Note: the PDK is modified. The flow below ran on ASAP7 with modified .lib files, in which the cells' delays, pin capacitances and power were randomly rescaled. The results are therefore not those of the original ASAP7. The other PDK files (.lef, .gds, wire RC) are unchanged.

--- config.mk ---
export PLATFORM = asap7
export DESIGN_NAME = seq_magnitude_compare_flat
export DESIGN_NICKNAME = d
export VERILOG_FILES = /design/src/rtl/cmp_pkg.sv /design/src/rtl/seq_magnitude_compare_if.sv /design/src/rtl/lt_digit.sv /design/src/rtl/seq_magnitude_compare.sv /design/src/flat_wrapper.sv
export SDC_FILE = /design/constraint.sdc
export NUM_CORES = 1
export LEC_CHECK = 0
export ABC_AREA = 1
export BUFFER_PORTS_ARGS = -buffer_cell BUFx2_ASAP7_75t_R
export CAP_MARGIN = 20
export CORE_UTILIZATION = 45
export CORNER = WC
export CTS_CLUSTER_DIAMETER = 20
export CTS_CLUSTER_SIZE = 8
export DETAILED_ROUTE_END_ITERATION = 8
export PLACE_DENSITY_LB_ADDON = 0.15
export SLEW_MARGIN = 25
export SYNTH_ARGS = -nofsm -noshare
export SYNTH_HDL_FRONTEND = slang
export SYNTH_SLANG_ARGS = --single-unit
export WC_NLDM_LIB_FILES = /design/modified/asap7sc7p5t_AO_RVT_SS_nldm_211120.lib /design/modified/asap7sc7p5t_INVBUF_RVT_SS_nldm_220122.lib /design/modified/asap7sc7p5t_OA_RVT_SS_nldm_211120.lib /design/modified/asap7sc7p5t_SIMPLE_RVT_SS_nldm_211120.lib /design/modified/asap7sc7p5t_SEQ_RVT_SS_nldm_220123.lib
--- constraint.sdc ---
# times in ps, capacitances in fF
create_clock -name clk -period 503 [get_ports clk]
set_input_delay 25.15 -clock clk [delete_from_list [all_inputs] [get_ports clk]]
set_output_delay 25.15 -clock clk [all_outputs]
set_load 0.5 [all_outputs]
--- src/rtl/cmp_pkg.sv ---
// Shared types and constants for the sequential magnitude comparator.
// Holds the state encoding, the result encoding and the parameter legality check.
package cmp_pkg;

  typedef logic [1:0] state_t;

  localparam state_t S_IDLE = 2'd0;
  localparam state_t S_SCAN = 2'd1;
  localparam state_t S_DONE = 2'd2;

  // Result vector ordering is {lt, eq, gt}
  localparam logic [2:0] RES_NONE = 3'b000;
  localparam logic [2:0] RES_LT   = 3'b100;
  localparam logic [2:0] RES_EQ   = 3'b010;
  localparam logic [2:0] RES_GT   = 3'b001;

  function automatic bit params_ok(input int unsigned width, input int unsigned digit);
    return (digit >= 1) && (digit <= width) && ((width % digit) == 0);
  endfunction

endpackage

--- src/rtl/seq_magnitude_compare_if.sv ---
// Start/done handshake and operand/result bundle for seq_magnitude_compare.
// The master issues compares; the slave (comparator) returns busy/done/lt/eq/gt.
interface seq_magnitude_compare_if #(
  parameter int unsigned WIDTH = 32
);
  logic             start;
  logic             signed_mode;
  logic [WIDTH-1:0] a;
  logic [WIDTH-1:0] b;
  logic             busy;
  logic             done;
  logic             lt;
  logic             eq;
  logic             gt;

  modport master (
    output start, signed_mode, a, b,
    input  busy, done, lt, eq, gt
  );

  modport slave (
    input  start, signed_mode, a, b,
    output busy, done, lt, eq, gt
  );
endinterface

--- src/rtl/lt_digit.sv ---
// Combinational unsigned compare of one DIGIT-bit slice of each operand.
module lt_digit #(
  parameter int unsigned DIGIT = 2
) (
  input  logic [DIGIT-1:0] i_a,
  input  logic [DIGIT-1:0] i_b,
  output logic             o_lt_c,
  output logic             o_gt_c
);
  assign o_lt_c = (i_a < i_b);
  assign o_gt_c = (i_a > i_b);
endmodule

--- src/rtl/seq_magnitude_compare.sv ---
// Multi-cycle MSB-first magnitude comparator, DIGIT bits per cycle with early exit.
// Signed mode flips both sign bits at accept so one unsigned datapath serves both modes.
module seq_magnitude_compare
  import cmp_pkg::*;
#(
  parameter int unsigned WIDTH = 32,
  parameter int unsigned DIGIT = 2
) (
  input  logic                   clk,
  input  logic                   rst_n,
  seq_magnitude_compare_if.slave bus
);
  localparam int unsigned N    = WIDTH / DIGIT;
  localparam int unsigned IW   = (N > 1) ? $clog2(N) : 1;
  localparam logic [IW-1:0] LAST = IW'(N - 1);

  if (!params_ok(WIDTH, DIGIT)) begin : g_bad_params
    $error("seq_magnitude_compare: WIDTH must be a non-zero multiple of DIGIT");
  end

  state_t           r_state, w_state_nxt;
  logic [IW-1:0]    r_idx, w_idx_nxt;
  logic [WIDTH-1:0] r_a, w_a_nxt;
  logic [WIDTH-1:0] r_b, w_b_nxt;
  logic [2:0]       r_res, w_res_nxt;
  logic             r_busy, w_busy_nxt;
  logic             r_done, w_done_nxt;

  logic [DIGIT-1:0] w_a_dig, w_b_dig;
  logic             w_lt, w_gt;

  // Digit mux: digit k sits at [WIDTH-1-k*DIGIT -: DIGIT]
  always_comb begin
    w_a_dig = '0;
    w_b_dig = '0;
    for (int unsigned i = 0; i < N; i++) begin
      if (r_idx == IW'(i)) begin
        w_a_dig = r_a[WIDTH-1-i*DIGIT -: DIGIT];
        w_b_dig = r_b[WIDTH-1-i*DIGIT -: DIGIT];
      end
    end
  end

  lt_digit #(.DIGIT(DIGIT)) u_lt_digit (
    .i_a    (w_a_dig),
    .i_b    (w_b_dig),
    .o_lt_c (w_lt),
    .o_gt_c (w_gt)
  );

  always_ff @(posedge clk or negedge rst_n) begin
    if (!rst_n) begin
      r_state <= S_IDLE;
      r_idx   <= '0;
      r_a     <= '0;
      r_b     <= '0;
      r_res   <= RES_NONE;
      r_busy  <= 1'b0;
      r_done  <= 1'b0;
    end else begin
      r_state <= w_state_nxt;
      r_idx   <= w_idx_nxt;
      r_a     <= w_a_nxt;
      r_b     <= w_b_nxt;
      r_res   <= w_res_nxt;
      r_busy  <= w_busy_nxt;
      r_done  <= w_done_nxt;
    end
  end

  always_comb begin
    w_state_nxt = r_state;
    w_idx_nxt   = r_idx;
    w_a_nxt     = r_a;
    w_b_nxt     = r_b;
    w_res_nxt   = r_res;
    w_busy_nxt  = r_busy;
    w_done_nxt  = 1'b0;
    case (r_state)
      S_IDLE: begin
        if (bus.start) begin
          w_a_nxt            = bus.a;
          w_b_nxt            = bus.b;
          w_a_nxt[WIDTH-1]   = bus.a[WIDTH-1] ^ bus.signed_mode;
          w_b_nxt[WIDTH-1]   = bus.b[WIDTH-1] ^ bus.signed_mode;
          w_idx_nxt          = '0;
          w_res_nxt          = RES_NONE;
          w_busy_nxt         = 1'b1;
          w_state_nxt        = S_SCAN;
        end
      end
      S_SCAN: begin
        if (w_lt) begin
          w_res_nxt   = RES_LT;
          w_done_nxt  = 1'b1;
          w_state_nxt = S_DONE;
        end else if (w_gt) begin
          w_res_nxt   = RES_GT;
          w_done_nxt  = 1'b1;
          w_state_nxt = S_DONE;
        end else if (r_idx == LAST) begin
          w_res_nxt   = RES_EQ;
          w_done_nxt  = 1'b1;
          w_state_nxt = S_DONE;
        end else begin
          w_idx_nxt = r_idx + IW'(1);
        end
      end
      S_DONE: begin
        w_busy_nxt  = 1'b0;
        w_state_nxt = S_IDLE;
      end
      default: begin
        w_busy_nxt  = 1'b0;
        w_state_nxt = S_IDLE;
      end
    endcase
  end

  assign bus.busy = r_busy;
  assign bus.done = r_done;
  assign bus.lt   = r_res[2];
  assign bus.eq   = r_res[1];
  assign bus.gt   = r_res[0];

endmodule

--- src/flat_wrapper.sv ---
// flat-port wrapper written by rule: the top's interface ports become plain ports
module seq_magnitude_compare_flat import cmp_pkg::*;
#(
  parameter int unsigned WIDTH = 32,
  parameter int unsigned DIGIT = 2
)
  (clk, rst_n, bus_start, bus_signed_mode, bus_a, bus_b, bus_busy, bus_done, bus_lt, bus_eq, bus_gt);
  seq_magnitude_compare_if #(.WIDTH(WIDTH)) bus_i ();
  input  logic clk;
  input  logic rst_n;
  input wire logic [$bits(bus_i.start)-1:0] bus_start;
  input wire logic [$bits(bus_i.signed_mode)-1:0] bus_signed_mode;
  input wire logic [$bits(bus_i.a)-1:0] bus_a;
  input wire logic [$bits(bus_i.b)-1:0] bus_b;
  output wire logic [$bits(bus_i.busy)-1:0] bus_busy;
  output wire logic [$bits(bus_i.done)-1:0] bus_done;
  output wire logic [$bits(bus_i.lt)-1:0] bus_lt;
  output wire logic [$bits(bus_i.eq)-1:0] bus_eq;
  output wire logic [$bits(bus_i.gt)-1:0] bus_gt;
  assign bus_i.start = bus_start;
  assign bus_i.signed_mode = bus_signed_mode;
  assign bus_i.a = bus_a;
  assign bus_i.b = bus_b;
  assign bus_busy = bus_i.busy;
  assign bus_done = bus_i.done;
  assign bus_lt = bus_i.lt;
  assign bus_eq = bus_i.eq;
  assign bus_gt = bus_i.gt;
  seq_magnitude_compare #(.WIDTH(WIDTH), .DIGIT(DIGIT)) u_core (.clk(clk), .rst_n(rst_n), .bus(bus_i));
endmodule
--- asap7_excerpts/config.mk ---
# From asap7/config.mk (excerpt)
# A value set with ?= is a default, which the design's own settings replace.
export DONT_USE_CELLS          = *x1p*_ASAP7* *xp*_ASAP7*
export DONT_USE_CELLS          += SDF* ICG*
export PLACE_DENSITY ?= 0.60
export MIN_ROUTING_LAYER       ?= M2
export MIN_CLK_ROUTING_LAYER   ?= M4
export MAX_ROUTING_LAYER       ?= M7
--- asap7_excerpts/tech.lef ---
# From asap7/lef/asap7_tech_1x_201209.lef (excerpt)
LAYER M2
  TYPE ROUTING ;
  DIRECTION HORIZONTAL ;
  WIDTH 0.018 ;
  PITCH 0.045 0.036 ;
END M2
LAYER M3
  TYPE ROUTING ;
  DIRECTION VERTICAL ;
  PITCH 0.036 ;
  WIDTH 0.018 ;
END M3
LAYER M4
  TYPE ROUTING ;
  DIRECTION HORIZONTAL ;
  PITCH 0.048 ;
  WIDTH 0.024 ;
END M4
LAYER M5
  TYPE ROUTING ;
  DIRECTION VERTICAL ;
  PITCH 0.048 ;
  WIDTH 0.024 ;
END M5
LAYER M6
  TYPE ROUTING ;
  DIRECTION HORIZONTAL ;
  PITCH 0.064 ;
  WIDTH 0.032 ;
END M6
LAYER M7
  TYPE ROUTING ;
  DIRECTION VERTICAL ;
  PITCH 0.064 ;
  WIDTH 0.032 ;
  TYPE ROUTING ;
  DIRECTION VERTICAL ;
END M7
# From asap7/lef/asap7sc7p5t_28_R_1x_220121a.lef (excerpt)
SITE asap7sc7p5t
  CLASS CORE ;
  SIZE 0.054 BY 0.270 ;
END asap7sc7p5t
--- asap7_excerpts/setRC.tcl ---
# From asap7/setRC.tcl (excerpt)
# Resistance in kohm and capacitance in fF, per um of wire. Final timing uses extracted values instead.
set_layer_rc -layer M2 -resistance 4.62311E-02 -capacitance 1.84542E-01
set_layer_rc -layer M3 -resistance 3.63251E-02 -capacitance 1.53955E-01
set_layer_rc -layer M4 -resistance 2.03083E-02 -capacitance 1.89434E-01
set_layer_rc -layer M5 -resistance 1.93005E-02 -capacitance 1.71593E-01
set_layer_rc -layer M6 -resistance 1.18619E-02 -capacitance 1.76146E-01
set_layer_rc -layer M7 -resistance 1.25311E-02 -capacitance 1.47030E-01
set_wire_rc -signal -resistance 3.23151E-02 -capacitance 1.73323E-01
set_wire_rc -clock -resistance 5.13971E-02 -capacitance 1.44549E-01
--- asap7_excerpts/modified/cells.lib ---
/* modified .lib: these are not the original PDK's values */
/* Excerpt of the modified library that the flow read. It holds, for a selection of cell families,
   the type with the most instances after synthesis of the first run. Some cells of the worst setup
   path after synthesis of the first run are included. Delay tables are given for some arcs of that
   path, cut to the rows and columns near its slews and loads. The other tables are samples, cut to
   their first index points. Units and nominal conditions, the same in each file, are given once.
   Everything else is left out. */
/* /design/modified/asap7sc7p5t_AO_RVT_SS_nldm_211120.lib (modified) */
library (asap7sc7p5t_AO_RVT_SS_nldm_211120) {
  delay_model : table_lookup;
  capacitive_load_unit (1,ff);
  leakage_power_unit : "1pW";
  time_unit : "1ps";
  voltage_unit : "1V";
  nom_voltage : 0.63;
  lu_table_template (delay_template_7x7_x1) {
    variable_1 : input_net_transition;
    variable_2 : total_output_net_capacitance;
  }
  power_lut_template (power_template_7x7_x1) {
    variable_1 : input_transition_time;
    variable_2 : total_output_net_capacitance;
  }
  cell (AO21x1_ASAP7_75t_R) {
    area : 0.08748;
    leakage_power () {
      value : 845.652;
    }
    pin (Y) {
      direction : output;
      function : "(A1 * A2) + (B)";
      max_capacitance : 46.08;
      timing () {
        related_pin : "A1";
        timing_sense : positive_unate;
        timing_type : combinational;
        cell_fall (delay_template_7x7_x1) {
          index_1 ("20, 40");
          index_2 ("0.72, 1.44, 2.88");
          values ( \
            "27.1609, 30.8528, 37.2053", \
            "31.9511, 35.6662, 42.0254" \
          );
        }
      }
      internal_power () {
        related_pin : "B";
        when : "(!A1 * !A2)";
        rise_power (power_template_7x7_x1) {
          index_1 ("5, 10");
          index_2 ("0.72, 1.44");
          values ( \
            "0.0966039, 0.0997729", \
            "0.0938056, 0.0970972" \
          );
        }
      }
    }
    pin (A1) {
      direction : input;
      capacitance : 0.555666;
      rise_capacitance : 0.555666;
      fall_capacitance : 0.547625;
    }
    pin (A2) {
      direction : input;
      capacitance : 0.570512;
      rise_capacitance : 0.570255;
      fall_capacitance : 0.570512;
    }
    pin (B) {
      direction : input;
      capacitance : 0.571472;
      rise_capacitance : 0.567368;
      fall_capacitance : 0.571472;
    }
  }
}
/* /design/modified/asap7sc7p5t_INVBUF_RVT_SS_nldm_220122.lib (modified) */
library (asap7sc7p5t_INVBUF_RVT_SS_nldm_211120) {
  lu_table_template (delay_template_7x7_x1) {
    variable_1 : input_net_transition;
    variable_2 : total_output_net_capacitance;
  }
  cell (BUFx2_ASAP7_75t_R) {
    area : 0.0729;
    leakage_power () {
      value : 1301.27;
    }
    pin (Y) {
      direction : output;
      function : "A";
      max_capacitance : 92.16;
    }
    pin (A) {
      direction : input;
      capacitance : 0.592605;
      rise_capacitance : 0.592605;
      fall_capacitance : 0.592459;
    }
  }
  cell (BUFx6f_ASAP7_75t_R) {
    area : 0.1458;
    pin (Y) {
      direction : output;
      function : "A";
      max_capacitance : 184.32;
      timing () {
        related_pin : "A";
        timing_sense : positive_unate;
        timing_type : combinational;
        cell_fall (delay_template_7x7_x1) {
          index_1 ("5, 10, 20");
          index_2 ("2.88, 5.76, 11.52");
          values ( \
            "13.5921, 15.5536, 18.8207", \
            "14.6886, 16.613, 19.8515", \
            "16.7088, 18.6716, 21.9461" \
          );
        }
      }
    }
    pin (A) {
      direction : input;
      capacitance : 1.30951;
      rise_capacitance : 1.30951;
      fall_capacitance : 1.30808;
    }
  }
  cell (INVx1_ASAP7_75t_R) {
    area : 0.04374;
    leakage_power () {
      value : 254.577;
    }
    pin (Y) {
      direction : output;
      function : "!A";
      max_capacitance : 46.08;
    }
    pin (A) {
      direction : input;
      capacitance : 0.532465;
      rise_capacitance : 0.532465;
      fall_capacitance : 0.531863;
    }
  }
  cell (INVx2_ASAP7_75t_R) {
    area : 0.05832;
    pin (Y) {
      direction : output;
      function : "!A";
      max_capacitance : 92.16;
      timing () {
        related_pin : "A";
        timing_sense : negative_unate;
        timing_type : combinational;
        cell_rise (delay_template_7x7_x1) {
          index_1 ("5, 10, 20");
          index_2 ("1.44, 2.88");
          values ( \
            "5.91734, 8.91469", \
            "7.00378, 10.0484", \
            "9.2352, 12.4088" \
          );
        }
      }
    }
    pin (A) {
      direction : input;
      capacitance : 1.02061;
      rise_capacitance : 1.02061;
      fall_capacitance : 1.01904;
    }
  }
}
/* /design/modified/asap7sc7p5t_OA_RVT_SS_nldm_211120.lib (modified) */
library (asap7sc7p5t_OA_RVT_SS_nldm_211120) {
  lu_table_template (delay_template_7x7_x1) {
    variable_1 : input_net_transition;
    variable_2 : total_output_net_capacitance;
  }
  cell (OAI21x1_ASAP7_75t_R) {
    area : 0.11664;
    leakage_power () {
      value : 1298.26;
    }
    pin (Y) {
      direction : output;
      function : "(!A1 * !A2) + (!B)";
      max_capacitance : 46.08;
      timing () {
        related_pin : "A2";
        timing_sense : negative_unate;
        timing_type : combinational;
        cell_rise (delay_template_7x7_x1) {
          index_1 ("5, 10");
          index_2 ("0.72, 1.44, 2.88");
          values ( \
            "12.3144, 16.1027, 23.618", \
            "13.4261, 17.2164, 24.7615" \
          );
        }
      }
    }
    pin (A1) {
      direction : input;
      capacitance : 0.904851;
      rise_capacitance : 0.904851;
      fall_capacitance : 0.896262;
    }
    pin (A2) {
      direction : input;
      capacitance : 0.769443;
      rise_capacitance : 0.769443;
      fall_capacitance : 0.767799;
    }
    pin (B) {
      direction : input;
      capacitance : 1.02745;
      rise_capacitance : 1.02664;
      fall_capacitance : 1.02745;
    }
  }
}
/* /design/modified/asap7sc7p5t_SIMPLE_RVT_SS_nldm_211120.lib (modified) */
library (asap7sc7p5t_SIMPLE_RVT_SS_nldm_211120) {
  lu_table_template (delay_template_7x7_x1) {
    variable_1 : input_net_transition;
    variable_2 : total_output_net_capacitance;
  }
  power_lut_template (power_template_7x7_x1) {
    variable_1 : input_transition_time;
    variable_2 : total_output_net_capacitance;
  }
  cell (AND3x1_ASAP7_75t_R) {
    area : 0.08748;
    leakage_power () {
      value : 1115.77;
    }
    pin (Y) {
      direction : output;
      function : "(A * B * C)";
      max_capacitance : 46.08;
      timing () {
        related_pin : "A";
        timing_sense : positive_unate;
        timing_type : combinational;
        cell_rise (delay_template_7x7_x1) {
          index_1 ("5, 10");
          index_2 ("0.72, 1.44, 2.88");
          values ( \
            "25.8904, 30.6002, 38.7711", \
            "26.8677, 31.5498, 39.744" \
          );
        }
      }
      internal_power () {
        related_pin : "C";
        rise_power (power_template_7x7_x1) {
          index_1 ("5, 10");
          index_2 ("0.72, 1.44");
          values ( \
            "0.140542, 0.145764", \
            "0.137188, 0.142294" \
          );
        }
      }
    }
    pin (A) {
      direction : input;
      capacitance : 0.647428;
      rise_capacitance : 0.645514;
      fall_capacitance : 0.647428;
    }
    pin (B) {
      direction : input;
      capacitance : 0.603137;
      rise_capacitance : 0.603137;
      fall_capacitance : 0.592341;
    }
    pin (C) {
      direction : input;
      capacitance : 0.602205;
      rise_capacitance : 0.602205;
      fall_capacitance : 0.589323;
    }
  }
  cell (NAND2x1_ASAP7_75t_R) {
    area : 0.08748;
    leakage_power () {
      value : 479.353;
    }
    pin (Y) {
      direction : output;
      function : "(!A) + (!B)";
      max_capacitance : 46.08;
    }
    pin (A) {
      direction : input;
      capacitance : 0.860156;
      rise_capacitance : 0.860156;
      fall_capacitance : 0.829951;
    }
    pin (B) {
      direction : input;
      capacitance : 0.859733;
      rise_capacitance : 0.859647;
      fall_capacitance : 0.859733;
    }
  }
  cell (NAND3x1_ASAP7_75t_R) {
    area : 0.16038;
    pin (Y) {
      direction : output;
      function : "(!A) + (!B) + (!C)";
      max_capacitance : 46.08;
      timing () {
        related_pin : "A";
        timing_sense : negative_unate;
        timing_type : combinational;
        cell_fall (delay_template_7x7_x1) {
          index_1 ("5, 10, 20, 40");
          index_2 ("0.72, 1.44");
          values ( \
            "8.72082, 11.5365", \
            "10.0308, 12.9288", \
            "12.4978, 15.5749", \
            "15.7488, 19.9122" \
          );
        }
      }
    }
    pin (A) {
      direction : input;
      capacitance : 1.12093;
      rise_capacitance : 1.11991;
      fall_capacitance : 1.12093;
    }
    pin (B) {
      direction : input;
      capacitance : 1.08913;
      rise_capacitance : 1.08913;
      fall_capacitance : 1.04835;
    }
    pin (C) {
      direction : input;
      capacitance : 1.04093;
      rise_capacitance : 1.04093;
      fall_capacitance : 0.992161;
    }
  }
  cell (NOR2x1_ASAP7_75t_R) {
    area : 0.08748;
    leakage_power () {
      value : 527.487;
    }
    pin (Y) {
      direction : output;
      function : "(!A * !B)";
      max_capacitance : 46.08;
      timing () {
        related_pin : "B";
        timing_sense : negative_unate;
        timing_type : combinational;
        cell_fall (delay_template_7x7_x1) {
          index_1 ("40, 80, 160");
          index_2 ("1.44, 2.88, 5.76");
          values ( \
            "18.8352, 24.7687, 35.0735", \
            "25.7111, 33.8536, 46.2824", \
            "35.3558, 46.8301, 63.9944" \
          );
        }
      }
    }
    pin (A) {
      direction : input;
      capacitance : 1.02482;
      rise_capacitance : 0.99527;
      fall_capacitance : 1.02482;
    }
    pin (B) {
      direction : input;
      capacitance : 1.04166;
      rise_capacitance : 1.04166;
      fall_capacitance : 1.03978;
    }
  }
  cell (OR3x1_ASAP7_75t_R) {
    area : 0.08748;
    leakage_power () {
      value : 480.696;
    }
    pin (Y) {
      direction : output;
      function : "(A) + (B) + (C)";
      max_capacitance : 46.08;
      timing () {
        related_pin : "A";
        timing_sense : positive_unate;
        timing_type : combinational;
        cell_rise (delay_template_7x7_x1) {
          index_1 ("5, 10, 20");
          index_2 ("0.72, 1.44, 2.88");
          values ( \
            "16.9407, 21.2324, 29.4562", \
            "18.4765, 22.7893, 31.0518", \
            "21.5392, 25.8291, 33.9977" \
          );
        }
      }
    }
    pin (A) {
      direction : input;
      capacitance : 0.417376;
      rise_capacitance : 0.417376;
      fall_capacitance : 0.416814;
    }
    pin (B) {
      direction : input;
      capacitance : 0.388286;
      rise_capacitance : 0.383275;
      fall_capacitance : 0.388286;
    }
    pin (C) {
      direction : input;
      capacitance : 0.388682;
      rise_capacitance : 0.381892;
      fall_capacitance : 0.388682;
    }
  }
  cell (TIEHIx1_ASAP7_75t_R) {
    area : 0.04374;
    leakage_power () {
      value : 0.722253;
    }
    pin (H) {
      direction : output;
      function : "1";
    }
  }
  cell (XNOR2x2_ASAP7_75t_R) {
    area : 0.16038;
    leakage_power () {
      value : 2230.37;
    }
    pin (Y) {
      direction : output;
      function : "(A * B) + (!A * !B)";
      max_capacitance : 92.16;
      timing () {
        related_pin : "A";
        timing_sense : positive_unate;
        timing_type : combinational;
        when : "B";
        cell_rise (delay_template_7x7_x1) {
          index_1 ("5, 10, 20");
          index_2 ("1.44, 2.88, 5.76");
          values ( \
            "26.4252, 31.302, 39.7283", \
            "27.5219, 32.4004, 40.8275", \
            "29.6833, 34.5529, 42.9826" \
          );
        }
      }
    }
    pin (A) {
      direction : input;
      capacitance : 1.06459;
      rise_capacitance : 1.06362;
      fall_capacitance : 1.06459;
    }
    pin (B) {
      direction : input;
      capacitance : 1.01337;
      rise_capacitance : 1.01337;
      fall_capacitance : 0.912905;
    }
  }
}
/* /design/modified/asap7sc7p5t_SEQ_RVT_SS_nldm_220123.lib (modified) */
library (asap7sc7p5t_SEQ_RVT_SS_nldm_220123) {
  lu_table_template (delay_template_7x7) {
    variable_1 : input_net_transition;
    variable_2 : total_output_net_capacitance;
  }
  power_lut_template (passive_power_template_7x1) {
    variable_1 : input_transition_time;
  }
  cell (DFFASRHQNx1_ASAP7_75t_R) {
    area : 0.37908;
    leakage_power () {
      value : 1761.93;
    }
    pin (QN) {
      direction : output;
      function : "IQN";
      max_capacitance : 46.08;
      timing () {
        related_pin : "CLK";
        timing_sense : non_unate;
        timing_type : rising_edge;
        cell_fall (delay_template_7x7) {
          index_1 ("5, 10, 20");
          index_2 ("1.44, 2.88");
          values ( \
            "59.2009, 68.57", \
            "60.4241, 69.795", \
            "62.8516, 72.2258" \
          );
        }
      }
    }
    pin (CLK) {
      direction : input;
      capacitance : 0.347186;
      rise_capacitance : 0.347186;
      fall_capacitance : 0.346717;
      internal_power () {
        when : "(!D * !RESETN * !SETN * !QN)";
        rise_power (passive_power_template_7x1) {
          index_1 ("5, 10");
          values ( \
            "0.290807, 0.288654" \
          );
        }
      }
    }
    pin (D) {
      direction : input;
      capacitance : 0.422249;
      rise_capacitance : 0.422249;
      fall_capacitance : 0.417354;
    }
    pin (RESETN) {
      direction : input;
      capacitance : 0.56322;
      rise_capacitance : 0.56322;
      fall_capacitance : 0.560853;
    }
    pin (SETN) {
      direction : input;
      capacitance : 0.821128;
      rise_capacitance : 0.821128;
      fall_capacitance : 0.82072;
    }
    ff (IQN,IQNN) {
      clear : "!SETN";
      clocked_on : "CLK";
      next_state : "!D";
      preset : "!RESETN";
    }
  }
}
The following results are with the modified .lib, not the original.
# ---- The excerpt's cells in the synthesized netlist of the first run
# cell n area_um2
set synth_cell_usage {}
lappend synth_cell_usage {INVx1 79 3.455}
lappend synth_cell_usage {DFFASRHQNx1 75 28.431}
lappend synth_cell_usage {AO21x1 64 5.599}
lappend synth_cell_usage {AND3x1 51 4.461}
lappend synth_cell_usage {NAND2x1 38 3.324}
lappend synth_cell_usage {NOR2x1 30 2.624}
lappend synth_cell_usage {OAI21x1 25 2.916}
lappend synth_cell_usage {BUFx2 18 1.312}
lappend synth_cell_usage {NAND3x1 7 1.123}
lappend synth_cell_usage {INVx2 4 0.233}
lappend synth_cell_usage {BUFx6f 3 0.437}
lappend synth_cell_usage {OR3x1 2 0.175}
lappend synth_cell_usage {XNOR2x2 1 0.160}
lappend synth_cell_usage {TIEHIx1 1 0.044}
lappend synth_cell_usage {{types not in the excerpt (14)} 70 9.185}
lappend synth_cell_usage {{all cells} 468 63.481}

# ---- Slew, load and delay along the worst setup path after synthesis of the first run
# No wires, ideal clock.
dict set report synth_path_start {
  path_type {register to register}
  launch_clock_arrival_ps 0.0
}
# cell arc edges input_transition_ps fanout load_fF cell_delay_ps
set synth_path_arcs {}
lappend synth_path_arcs {DFFASRHQNx1 {CLK -> QN} {rise -> fall} 0.0 1 2.54 65.2}
lappend synth_path_arcs {BUFx12f {A -> Y} {fall -> fall} 37.3 7 7.78 21.0}
lappend synth_path_arcs {NAND2x2 {A -> Y} {fall -> rise} 8.8 9 9.96 38.7}
lappend synth_path_arcs {NOR2x1 {A -> Y} {rise -> fall} 71.6 3 2.29 31.0}
lappend synth_path_arcs {AO21x1 {A2 -> Y} {fall -> fall} 31.8 1 1.02 30.4}
lappend synth_path_arcs {INVx2 {A -> Y} {fall -> rise} 14.6 1 1.12 7.3}
lappend synth_path_arcs {NAND3x1 {A -> Y} {rise -> fall} 7.9 1 0.90 10.2}
lappend synth_path_arcs {OAI21x1 {A1 -> Y} {fall -> rise} 16.2 1 1.12 17.2}
lappend synth_path_arcs {NAND3x1 {A -> Y} {rise -> fall} 23.6 1 0.95 14.1}
lappend synth_path_arcs {AOI21x1 {A2 -> Y} {fall -> rise} 17.0 3 2.50 23.5}
lappend synth_path_arcs {INVx2 {A -> Y} {rise -> fall} 37.1 2 1.47 10.6}
lappend synth_path_arcs {OAI21x1 {A1 -> Y} {fall -> rise} 10.5 4 4.27 32.3}
lappend synth_path_arcs {NOR2x1 {B -> Y} {rise -> fall} 58.5 3 2.22 25.8}
lappend synth_path_arcs {AO21x1 {A1 -> Y} {fall -> fall} 28.4 1 1.31 32.2}
lappend synth_path_arcs {BUFx6f {A -> Y} {fall -> fall} 16.8 5 3.49 16.5}
lappend synth_path_arcs {OAI21x1 {A2 -> Y} {fall -> rise} 7.7 1 0.42 11.3}
dict set report synth_path_end {
  arrival_ps 387.3
  t_required_ps 480.2
  slack_ps 92.8
}

The following results are with the modified .lib, not the original.
==> results of run 1 <==
## cells in the final DEF (no fill, tap or decap), types with 5 or more instances in the layout
cell type / count
BUFx2_ASAP7_75t_R: 100
INVx1_ASAP7_75t_R: 79
DFFASRHQNx1_ASAP7_75t_R: 75
TIEHIx1_ASAP7_75t_R: 75
AO21x1_ASAP7_75t_R: 64
AND3x1_ASAP7_75t_R: 51
NAND2x1_ASAP7_75t_R: 38
NOR2x1_ASAP7_75t_R: 30
OAI21x1_ASAP7_75t_R: 25
OA21x2_ASAP7_75t_R: 22
NOR3x1_ASAP7_75t_R: 14
AOI21x1_ASAP7_75t_R: 11
BUFx4_ASAP7_75t_R: 9
INVx2_ASAP7_75t_R: 7
NAND3x1_ASAP7_75t_R: 7
NAND2x2_ASAP7_75t_R: 5
## flip-flops by register name, summed over array words and instances, names as in the netlist
name,flops
u_core.bus.busy,1
u_core.bus.done,1
u_core.r_a,32
u_core.r_b,32
u_core.r_idx,4
u_core.r_res,3
u_core.r_state,2
## per-stage QoR
stage                     std cells  setup WS, ps  area (um^2)  power [mW]  hold slack (ps)
after global routing            722          20.8         76.2       0.892             4.50
after floorplan                 542          92.8         66.7       0.713             6.51
after detailed placement        685          40.2         72.9       0.745             51.8
after global placement          685          49.4         72.9       0.741             51.9
after CTS                       722          39.4         76.2       0.865             3.27
final                           722          39.1         76.2       0.863             1.21
## power groups by stage
stage | Sequential (mW) | Clock, mW | Combinational [mW]
floorplan | 0.343 | 0 | 0.370
CTS | 0.349 | 0.119 | 0.398
detailed placement | 0.352 | 0 | 0.393
global placement | 0.352 | 0 | 0.390
finish | 0.348 | 0.117 | 0.397
global route | 0.352 | 0.123 | 0.417
## kinds of logic after synthesis
kind of cell,count (synthesis)
other cells,1
flops,75
simple gates,153
compound gates,129
xor+xnor,2
buf+inv,108
## final timing paths
check | startpoint | to
min in group clk | bus_b[5] | u_core.r_b[5]
max in group asynchronous | rst_n | u_core.r_b[2]
min | rst_n | u_core.r_b[17]
min reg2reg | u_core.r_res[0] | u_core.r_res[0]
max reg2reg | u_core.r_idx[3] | u_core.r_idx[0]
max | u_core.r_idx[3] | u_core.r_idx[0]
## cell type report
| cell class | instances | area share [%] |
|---|---|---|
| multi-input combinational | 284 | 37.9 |
| sequential | 75 | 37.3 |
| timing repair buffer | 101 | 9.76 |
| inverter | 85 | 5.11 |
| tie | 75 | 4.31 |
| tap | 86 | 3.29 |
| clock buffer | 13 | 2.12 |
| clock inverter | 3 | 0.211 |
## routing by layer
| metal | vias up | GRT usage, % | wire, um |
|---|---|---|---|
| M7 | - | 0 | 0 |
| M6 | 0 | 0 | 0 |
| M5 | 0 | 3.27 | 54 |
| M4 | 51 | 2.97 | 104 |
| M3 | 240 | 15.3 | 569 |
| M2 | 2489 | 20.2 | 537 |
| M1 | 1763 | - | - |
==> summary.txt, run 1 <==
Setup path
  • Crit Path Class: reg -> reg
  • Flop-to-flop setup slack: 39 ps
  • Highest fanout seen on the critical path: 8
  • Largest stage delay on the critical path: 97 ps
  • Worst setup EP type: flop
  • Data required time of the critical path: 532 ps
  • Master of the slowest instance on the critical path: DFFASRHQNx1_ASAP7_75t_R
  • Cell family contributing the most delay on the critical path: compound AO/OA/AOI/OAI gates
  • Crit-path cells: NAND2x2 -> NOR2x1 -> AO21x1 -> INVx2 -> NAND3x1 -> OAI21x1 -> NAND3x1 -> AOI21x1 -> INVx2 -> OAI21x1 -> NOR2x1 -> AO21x1 -> OAI21x1
  • Arrival time worst endpoint: 492 ps
  • Most used cell, CP: OAI21x1_ASAP7_75t_R
  • Kind of start point of the critical path: flop
  • Critical Path Stages: 13
  • Number of cell instances on the worst register-to-register path: 13
  • CP Buf/Inv Count: 2

Placed design
  • Number of buffers added on ports: 72
  • Routability cong.: 0.573
  • Post-DP HPWL: 971 um

Routing
  • First-pass iteration count of the detailed router: 4
  • Post-DRT Antenna Nets: 0
  • Overall via count from detail_route: 4543
  • First DRT Iteration DRCs: 143
  • Drt wl/cell: 1.75 um
  • Total wirelength of the detailed-routed design: 1270 um
  • Final routed DRC violation total: 0
  • Mean number of vias per cell: 6.29

Cells and area
  • Layout cell share with drive strength beyond 1: 24.8%
  • Sequential cell area: 28.4 um^2
  • Multi-input gate area: 28.9 um^2
  • Nets@finish: 699
  • Number of antenna cells inserted: 0
  • Final core area utilization: 55.5%
  • Number of fill cells: 762
  • P&R area growth vs syn: 20.0%

Floorplan
  • Vertical extent of the die: 13.9 um
  • Die ar.: 193 um^2
  • Core area: 137 um^2
  • Cell Rows: 43
  • Initial cell density of the core: 46.2%
  • Die width: 13.9 um
  • Ports placed on the boundary: 73

Global routing
  • Largest net degree at the start of global routing: 53
  • Global-route wire length before repair: 2080 um
  • Tot GR Track Use: 8.42%
  • Global route total overflow: 0
  • Via count of the first global-routing pass: 4424

Timing
  • Crit share post-route: 92.2%
  • Actual slew at the worst max-slew pin: 156 ps
  • Setup repair after global routing missed its margin: no
  • Highest achievable clock rate: 2.16 GHz
  • Endpoints failing hold: 0
  • Total setup violations reported at the end of the flow: 0
  • Max-Slew Margin vs Limit: 51.2%
  • Final critical-path required period: 464 ps
  • Accumulated negative setup slack: 0 ps
  • Number of pins exceeding their max-slew limit in the final report: 0
  • Fin Clk Skew: 3.79 ps

Power
  • Sw Pwr: 0.260 mW
  • Combinational share of power: 46.0%
  • Int Pwr: 0.602 mW
  • Net switching fraction of the power: 30.2%
  • Part of the power in registers: 40.4%
  • Part of the total power dissipated in the clock network: 13.6%
  • Static Leakage: 381 nW
  • Power density over the cells: 11300 mW/mm^2
  • Worst ir drop on vdd: 4000 uV

Logic synthesis
  • Most repeated cell in the gate-level netlist after synthesis: INVx1_ASAP7_75t_R
  • Yosys top cell by area: DFFASRHQNx1_ASAP7_75t_R
  • Complex-gate fraction of the synthesized area: 20.7%
  • Post-synth top area share: 44.8%
  • Register bit total from synthesis: 75
  • Synth top cells by count: INVx1_ASAP7_75t_R (79), DFFASRHQNx1_ASAP7_75t_R (75), AO21x1_ASAP7_75t_R (64)
  • Syn avg cell area: 0.136 um^2
  • Prevailing post-synth register cell: DFFASRHQNx1_ASAP7_75t_R
  • Synthesis warning total: 1
  • Fraction of registers with async set or reset after synthesis: 100%
  • Largest family of logic cells by synthesized area: simple AND/OR/NAND/NOR gates
  • Instance count of the mapped netlist: 468
  • Count of different cell masters after synthesis: 28
  • Adder-Cell Fraction of Synth Area: 0%
  • Basic-gate share of the synthesized area counting and, or, nand and nor cells: 24.2%
  • Post-synthesis cell area: 63.5 um^2
  • Xor/xnor cell area share of the yosys netlist: 0.505%
  • Proportion of synthesized chip area in sequential cells: 44.8%
  • Biggest area contributors in the synthesized netlist: DFFASRHQNx1_ASAP7_75t_R (45%), AO21x1_ASAP7_75t_R (8.8%), AND3x1_ASAP7_75t_R (7.0%)

Job
  • Max-cap viol count: 0

Clocking
  • CTS tree: done
  • Hold buffer count at cts: 21
  • Number of buffers inserted during clock tree synthesis: 9
  • Number of buffers added for setup after CTS: 0
  • Gates resized, CTS repair: 0
  • Clock-pin slew reported for the worst setup and hold paths after clock tree synthesis: 18 ps
  • Skew-Pair Late Insertion Delay: 52 ps
  • Clock root buffer: BUFx4_ASAP7_75t_R
  • Number of H-tree branching levels: 3
  • Maximum number of buffers from clock root to sink: 2
  • Clk sinks: 75

Status
  • Result of the run: finished, final reports clean

Hold path
  • Class of the tightest hold or removal check: in -> async
(Power assumes the default switching activity.)
==> run 2: changes to the inputs <==
SYNTH_HIERARCHICAL = 1   (was unset)
SYNTH_MINIMUM_KEEP_SIZE = 0   (was unset)
The following results are with the modified .lib, not the original.
==> run 2 against run 1 <==
Compared with the run above: clock skew is 0.19 ps higher; combinational power increased by 14%; register-to-register slack lost 15 ps; sequential share of layout area is 0.69 points higher.
==> summary.txt, run 2 <==
Floorplan
  • Cell Rows: 41
  • Die ar.: 180 um^2
  • Core area: 126 um^2
  • Vertical extent of the die: 13.4 um
  • Ports placed on the boundary: 73
  • Die width: 13.4 um
  • Initial cell density of the core: 46.7%

Cells and area
  • Largest registers: u_core/r_a (32), u_core/r_b (32), u_core/r_idx (4)
  • Layout cell share with drive strength beyond 1: 39.3%
  • Nets@finish: 677
  • Top library cells by usage in the layout, fill and taps aside: BUFx2_ASAP7_75t_R (116), DFFASRHQNx1_ASAP7_75t_R (75), TIEHIx1_ASAP7_75t_R (75), NAND2x1_ASAP7_75t_R (52), INVx1_ASAP7_75t_R (51)
  • Number of non-filler instances in the completed layout: 696
  • Number of antenna cells inserted: 0
  • P&R area growth vs syn: 27.5%
  • Most common cell after layout, fill and taps aside: BUFx2_ASAP7_75t_R

Power
  • Part of the total power dissipated in the clock network: 10.5%
  • Total power: 0.909 mW
  • Power density over the cells: 12200 mW/mm^2
  • Part of the power in registers: 39.6%
  • Net switching fraction of the power: 29.3%
  • Sw Pwr: 0.266 mW
  • Static Leakage: 402 nW
  • Combinational share of power: 49.9%
  • Worst ir drop on vdd: 4380 uV
  • Int Pwr: 0.643 mW

Status
  • Result of the run: finished, final reports clean

Logic synthesis
  • Basic-gate share of the synthesized area counting and, or, nand and nor cells: 26.1%
  • Yosys top cell by area: DFFASRHQNx1_ASAP7_75t_R
  • Post-synth top area share: 48.4%
  • Synth top cells by count: DFFASRHQNx1_ASAP7_75t_R (75), NAND2x1_ASAP7_75t_R (52), INVx1_ASAP7_75t_R (50)
  • Prevailing post-synth register cell: DFFASRHQNx1_ASAP7_75t_R
  • Synthesis warning total: 34
  • Post-synthesis cell area: 58.7 um^2
  • Fraction of registers with async set or reset after synthesis: 100%
  • Most repeated cell in the gate-level netlist after synthesis: DFFASRHQNx1_ASAP7_75t_R
  • Count of different cell masters after synthesis: 31
  • Register bit total from synthesis: 75
  • Biggest area contributors in the synthesized netlist: DFFASRHQNx1_ASAP7_75t_R (48%), NAND2x1_ASAP7_75t_R (7.8%), AO21x1_ASAP7_75t_R (7.2%)
  • Xor/xnor cell area share of the yosys netlist: 0.547%
  • Syn avg cell area: 0.142 um^2
  • Largest family of logic cells by synthesized area: simple AND/OR/NAND/NOR gates
  • Complex-gate fraction of the synthesized area: 18.2%
  • Adder-Cell Fraction of Synth Area: 0%
  • Instance count of the mapped netlist: 412
  • Proportion of synthesized chip area in sequential cells: 48.4%

Setup path
  • Kind of start point of the critical path: flop
  • Most used cell, CP: NAND2x1_ASAP7_75t_R
  • Data required time of the critical path: 533 ps
  • Crit Path Class: reg -> reg
  • Crit-path cells: BUFx3 -> NAND2x1 -> BUFx5 -> OR3x1 -> NAND2x1 -> NOR3x1 -> OAI21x1 -> AOI21x1 -> NAND3x1 -> INVx1 -> NAND2x1 -> AOI21x1 -> INVx1 -> AND3x4 -> OAI21x1 -> AND2x4 -> INVx2 -> AO21x1 -> AND2x2
  • Arrival time worst endpoint: 508 ps
  • Master of the slowest instance on the critical path: DFFASRHQNx1_ASAP7_75t_R
  • Highest fanout seen on the critical path: 11
  • Largest stage delay on the critical path: 65 ps
  • Worst setup EP type: flop

Timing
  • Endpoints failing hold: 0
  • Final worst hold slack: 12.2 ps
  • Highest achievable clock rate: 2.09 GHz
  • Number of pins exceeding their max-slew limit in the final report: 0
  • Max-Slew Margin vs Limit: 55.5%
  • Accumulated negative setup slack: 0 ps
  • Setup repair after global routing missed its margin: no
  • Fin Clk Skew: 3.98 ps
  • Crit share post-route: 95.2%
  • Total setup violations reported at the end of the flow: 0
  • Actual slew at the worst max-slew pin: 142 ps
  • Final critical-path required period: 479 ps

Clocking
  • Clk sinks: 75
  • Clock-pin slew reported for the worst setup and hold paths after clock tree synthesis: 18 ps
  • Maximum number of buffers from clock root to sink: 2
  • Number of H-tree branching levels: 3
  • Clock root buffer: BUFx4_ASAP7_75t_R
  • Skew-Pair Late Insertion Delay: 51 ps
  • Number of buffers inserted during clock tree synthesis: 9
  • CTS tree: done

Routing
  • Overall via count from detail_route: 4178
  • Mean number of vias per cell: 6.00
  • Final routed DRC violation total: 0
  • Total wirelength of the detailed-routed design: 1200 um
  • First-pass iteration count of the detailed router: 4
  • Post-DRT Antenna Nets: 0
  • First DRT Iteration DRCs: 112
  • Drt wl/cell: 1.72 um

Global routing
  • Global-route wire length before repair: 1950 um
  • Via count of the first global-routing pass: 3926
  • Largest net degree at the start of global routing: 47
  • Tot GR Track Use: 8.58%
  • Global route total overflow: 0

Placed design
  • Number of buffers added on ports: 72
  • Placed instance count: 638
  • Post-DP HPWL: 913 um
  • Routability cong.: 0.574

Job
  • Max-cap viol count: 0

Hold path
  • Class of the tightest hold or removal check: in -> async
run 2: cell count changes in the layout (fill, tap and decap cells not counted), moves of 16 or more:
cell                 change
AO21x1_ASAP7_75t_R      -16
INVx1_ASAP7_75t_R       -28
AND2x2_ASAP7_75t_R      +30
BUFx2_ASAP7_75t_R       +16
OAI21x1_ASAP7_75t_R     -16
AND3x1_ASAP7_75t_R      -46
run 2: final cells by class:
class / instances / area (um^2)
repair buffers: 126 / 9.68
flip-flops and latches: 75 / 28.4
fillers: 683 / 50.7
clock buffers: 13 / 1.27
inverters: 60 / 2.86
well taps: 82 / 2.39
tie cells: 75 / 3.28
clock inverters: 3 / 0.146
multi-input cells: 262 / 26.7
run 2: repair_timing:
action | in CTS | in global routing
hold buffers | 25 | 11
endpoints found under the setup margin | 0 | 7
resized for setup | 0 | 10
hold endpoints to repair | 41 | 11
setup buffers | 0 | 6
run 2: worst max-delay path: cells and delay by family, from the launching register on:
kind                   cells  cell delay, ps
buffers and inverters      5              84
and+or+nand+nor            9             218
AOI/OAI and AO/OA          5              89
DFF                        1              65
run 2: path summary, 6_finish.rpt:
path                            startpoint         endpoint  slack, ps  cells after the start
max                        u_core/r_idx[3]  u_core/r_idx[2]         24                     19
min                                  rst_n   u_core/r_b[26]         12                      4
max reg2reg                u_core/r_idx[3]  u_core/r_idx[2]         24                     19
min reg2reg                 u_core/r_a[17]   u_core/r_a[17]         67                      2
max in group asynchronous            rst_n   u_core/r_a[16]        436                      5
min in group clk                  bus_a[4]    u_core/r_a[4]         14                      3
run 2: cell families after synthesis:
family / count (synthesis)
buf+inv: 74
flops: 75
other cells: 1
simple gates: 154
compound gates: 106
xor+xnor: 2
run 2: per-stage QoR:
stage	cell area [um^2]	setup slack (ps)	util (%)
2_1_floorplan	61.9	12.9	-
3_3_place_gp	69.3	9.13	55.2
3_5_place_dp	69.8	4.22	55.6
4_1_cts	73.0	0.991	58.2
5_1_grt	74.8	4.55	59.6
6_report	74.8	24.4	59.6
run 2: per-layer routing:
layer | share of wire [%] | GRT usage, % | wire length, um
M2 | 42 | 21.4 | 507
M5 | 3.8 | 2.87 | 46
M3 | 45 | 15.5 | 539
M6 | 0 | 0 | 0
M4 | 8.5 | 2.86 | 102
M7 | 0 | 0 | 0
run 2: power groups by stage:
stage | registers (mW) | clock network (mW) | logic [mW]
2_1_floorplan | 0.362 | 0 | 0.380
3_3_place_gp | 0.366 | 0 | 0.424
3_5_place_dp | 0.365 | 0 | 0.430
4_1_cts | 0.362 | 0.0961 | 0.435
5_1_grt | 0.364 | 0.101 | 0.476
6_report | 0.360 | 0.0953 | 0.454
==> run 3: changes to the inputs <==
CORE_MARGIN = 1.2   (was unset)
clock period = 390 ps   (was 503 ps; I/O delays follow)
The following results are with the modified .lib, not the original.
==> run 3 against run 2 <==
Compared with the run above: the flow now finishes with violations (negative setup slack); routed wire length rose by 5.2%; hold slack got worse by 3.4 ps; utilization rose by 3.5 points.
==> summary.txt, run 3 (synthesis gave the netlist of run 2 again) <==
Placed design
  • Placed cell areas: 73.5 um^2
  • Setup WS pre-CTS: -75.9 ps
  • Number of buffers added on ports: 72
  • Post-DP HPWL: 979 um
  • Routability cong.: 0.610

Routing
  • Overall via count from detail_route: 4466
  • Drt wl/cell: 1.70 um
  • First-pass iteration count of the detailed router: 4
  • Mean number of vias per cell: 6.03
  • Total wirelength of the detailed-routed design: 1260 um
  • Final routed DRC violation total: 0
  • Post-DRT Antenna Nets: 0
  • First DRT Iteration DRCs: 120

Cells and area
  • Largest registers: u_core/r_a (32), u_core/r_b (32), u_core/r_idx (4)
  • Nets@finish: 722
  • Layout cell share with drive strength beyond 1: 44.0%
  • P&R area growth vs syn: 35.0%
  • Most common cell after layout, fill and taps aside: BUFx2_ASAP7_75t_R
  • Final core area utilization: 63.1%
  • Top library cells by usage in the layout, fill and taps aside: BUFx2_ASAP7_75t_R (139), DFFASRHQNx1_ASAP7_75t_R (75), TIEHIx1_ASAP7_75t_R (75), NAND2x1_ASAP7_75t_R (51), INVx1_ASAP7_75t_R (49)
  • Sequential cell area: 28.4 um^2
  • Number of antenna cells inserted: 0
  • Multi-input gate area: 26.9 um^2
  • Cell area after layout: 79.2 um^2
  • Number of fill cells: 664

Floorplan
  • Initial cell density of the core: 46.7%
  • Die ar.: 191 um^2
  • Cell Rows: 41
  • Die width: 13.8 um
  • Vertical extent of the die: 13.8 um
  • Core area: 126 um^2
  • Ports placed on the boundary: 73

Timing
  • Setup repair after global routing missed its margin: yes
  • Highest achievable clock rate: 2.16 GHz
  • Number of pins exceeding their max-slew limit in the final report: 0
  • Crit share post-route: 119%
  • Endpoints failing hold: 0
  • Final critical-path required period: 464 ps
  • Total setup violations reported at the end of the flow: 10
  • Final critical-path setup slack: -73.9 ps
  • Actual slew at the worst max-slew pin: 113 ps
  • Fin Clk Skew: 3.30 ps
  • Max-Slew Margin vs Limit: 64.7%

Clocking
  • Skew-Pair Late Insertion Delay: 51 ps
  • Number of buffers inserted during clock tree synthesis: 9
  • Clock root buffer: BUFx4_ASAP7_75t_R
  • CTS tree: done
  • Number of H-tree branching levels: 3
  • Maximum number of buffers from clock root to sink: 2
  • Clock-pin slew reported for the worst setup and hold paths after clock tree synthesis: 18 ps
  • Clk sinks: 75

Global routing
  • Tot GR Track Use: 8.29%
  • Global route total overflow: 0
  • Largest net degree at the start of global routing: 33
  • Global-route wire length before repair: 2030 um
  • Via count of the first global-routing pass: 4154

Setup path
  • End of the worst register-to-register path: u_core/r_res[1]
  • Data required time of the critical path: 420 ps
  • Flop-to-flop setup slack: -74 ps
  • Kind of start point of the critical path: flop
  • Crit Path Class: reg -> reg
  • Beginning of the worst register-to-register path: u_core/r_idx[2]
  • Highest fanout seen on the critical path: 4
  • Number of cell instances on the worst register-to-register path: 20
  • Worst setup EP type: flop
  • Arrival time worst endpoint: 494 ps

Job
  • Max-cap viol count: 0

Hold path
  • Class of the tightest hold or removal check: in -> async

Power
  • Worst ir drop on vdd: 5500 uV
  • Total power: 1.27 mW
  • Static Leakage: 475 nW
  • Power density over the cells: 16100 mW/mm^2

Status
  • Failing checks: negative setup slack
  • Result of the run: complete, but fails checks
[run 3: per-stage QoR]
step | hold WS, ps | instances | TNS (ps)
floorplan | 0.856 | 486 | -716
global placement | 48.1 | 673 | -535
detailed placement | 32.4 | 675 | -567
CTS | 6.36 | 736 | -555
global route | 4.85 | 741 | -708
finish | 8.75 | 741 | -547
[run 3: worst max path at each step]
stage,slack (ps),to,start
final,-74,u_core/r_res[1],u_core/r_idx[2]
after global routing,-89,u_core/r_res[1],u_core/r_idx[2]
after CTS,-73,u_core/r_idx[1],u_core/r_idx[2]
after detailed placement,-76,u_core/r_idx[2],u_core/r_idx[3]
after global placement,-71,u_core/r_idx[2],u_core/r_idx[3]
after floorplan,-89,u_core/r_idx[2],u_core/r_idx[0]
[run 3: worst max-delay path, cell delays in order, from the launching register on]
cell	delay (ps)
DFFASRHQNx1_ASAP7_75t_R	65
BUFx3_ASAP7_75t_R	22
INVx4_ASAP7_75t_R	8
NOR2x1_ASAP7_75t_R	8
INVx1_ASAP7_75t_R	11
BUFx6f_ASAP7_75t_R	17
NOR2x2_ASAP7_75t_R	11
AO21x1_ASAP7_75t_R	27
AO221x1_ASAP7_75t_R	44
NOR3x1_ASAP7_75t_R	15
OAI21x1_ASAP7_75t_R	24
INVx2_ASAP7_75t_R	11
NOR2x1_ASAP7_75t_R	10
OAI21x1_ASAP7_75t_R	17
INVx1_ASAP7_75t_R	13
AND3x4_ASAP7_75t_R	34
OAI21x1_ASAP7_75t_R	16
AND2x4_ASAP7_75t_R	30
NOR2x2_ASAP7_75t_R	12
NAND2x1_ASAP7_75t_R	18
OA21x2_ASAP7_75t_R	26
[run 3: power by group]
group	total [mW]	internal [mW]	switching [mW]
registers	0.464	0.417	0.0467
logic	0.681	0.415	0.266
clock network	0.130	0.0800	0.0497
total	1.27	0.912	0.362
[run 3: timing repair]
item / in CTS / in global routing
endpoints found under the hold margin: 47 / 0
setup buffers: 10 / 5
setup endpoints to repair: 10 / 10
hold buffers: 35 / 0
pin swaps: 10 / 9
resized for setup: 3 / 11
[run 3: final cells by class]
type / instances / area share (%)
repair buffers: 171 / 17.5
well taps: 82 / 3.02
clock buffers: 15 / 1.82
inverters: 60 / 3.66
flip-flops and latches: 75 / 35.9
tie cells: 75 / 4.14
clock inverters: 1 / 0.0552
multi-input cells: 262 / 33.9
[run 3: layer usage]
metal  wire length (um)  track usage [%]  vias up  share of wire [%]
M1                    -                -     1730                  -
M2                  509             19.7     2446                 40
M3                  583             15.3      246                 46
M4                  115             2.67       44                9.1
M5                   49             3.24        0                3.9
M6                    0                0        0                  0
M7                    0                0        -                  0
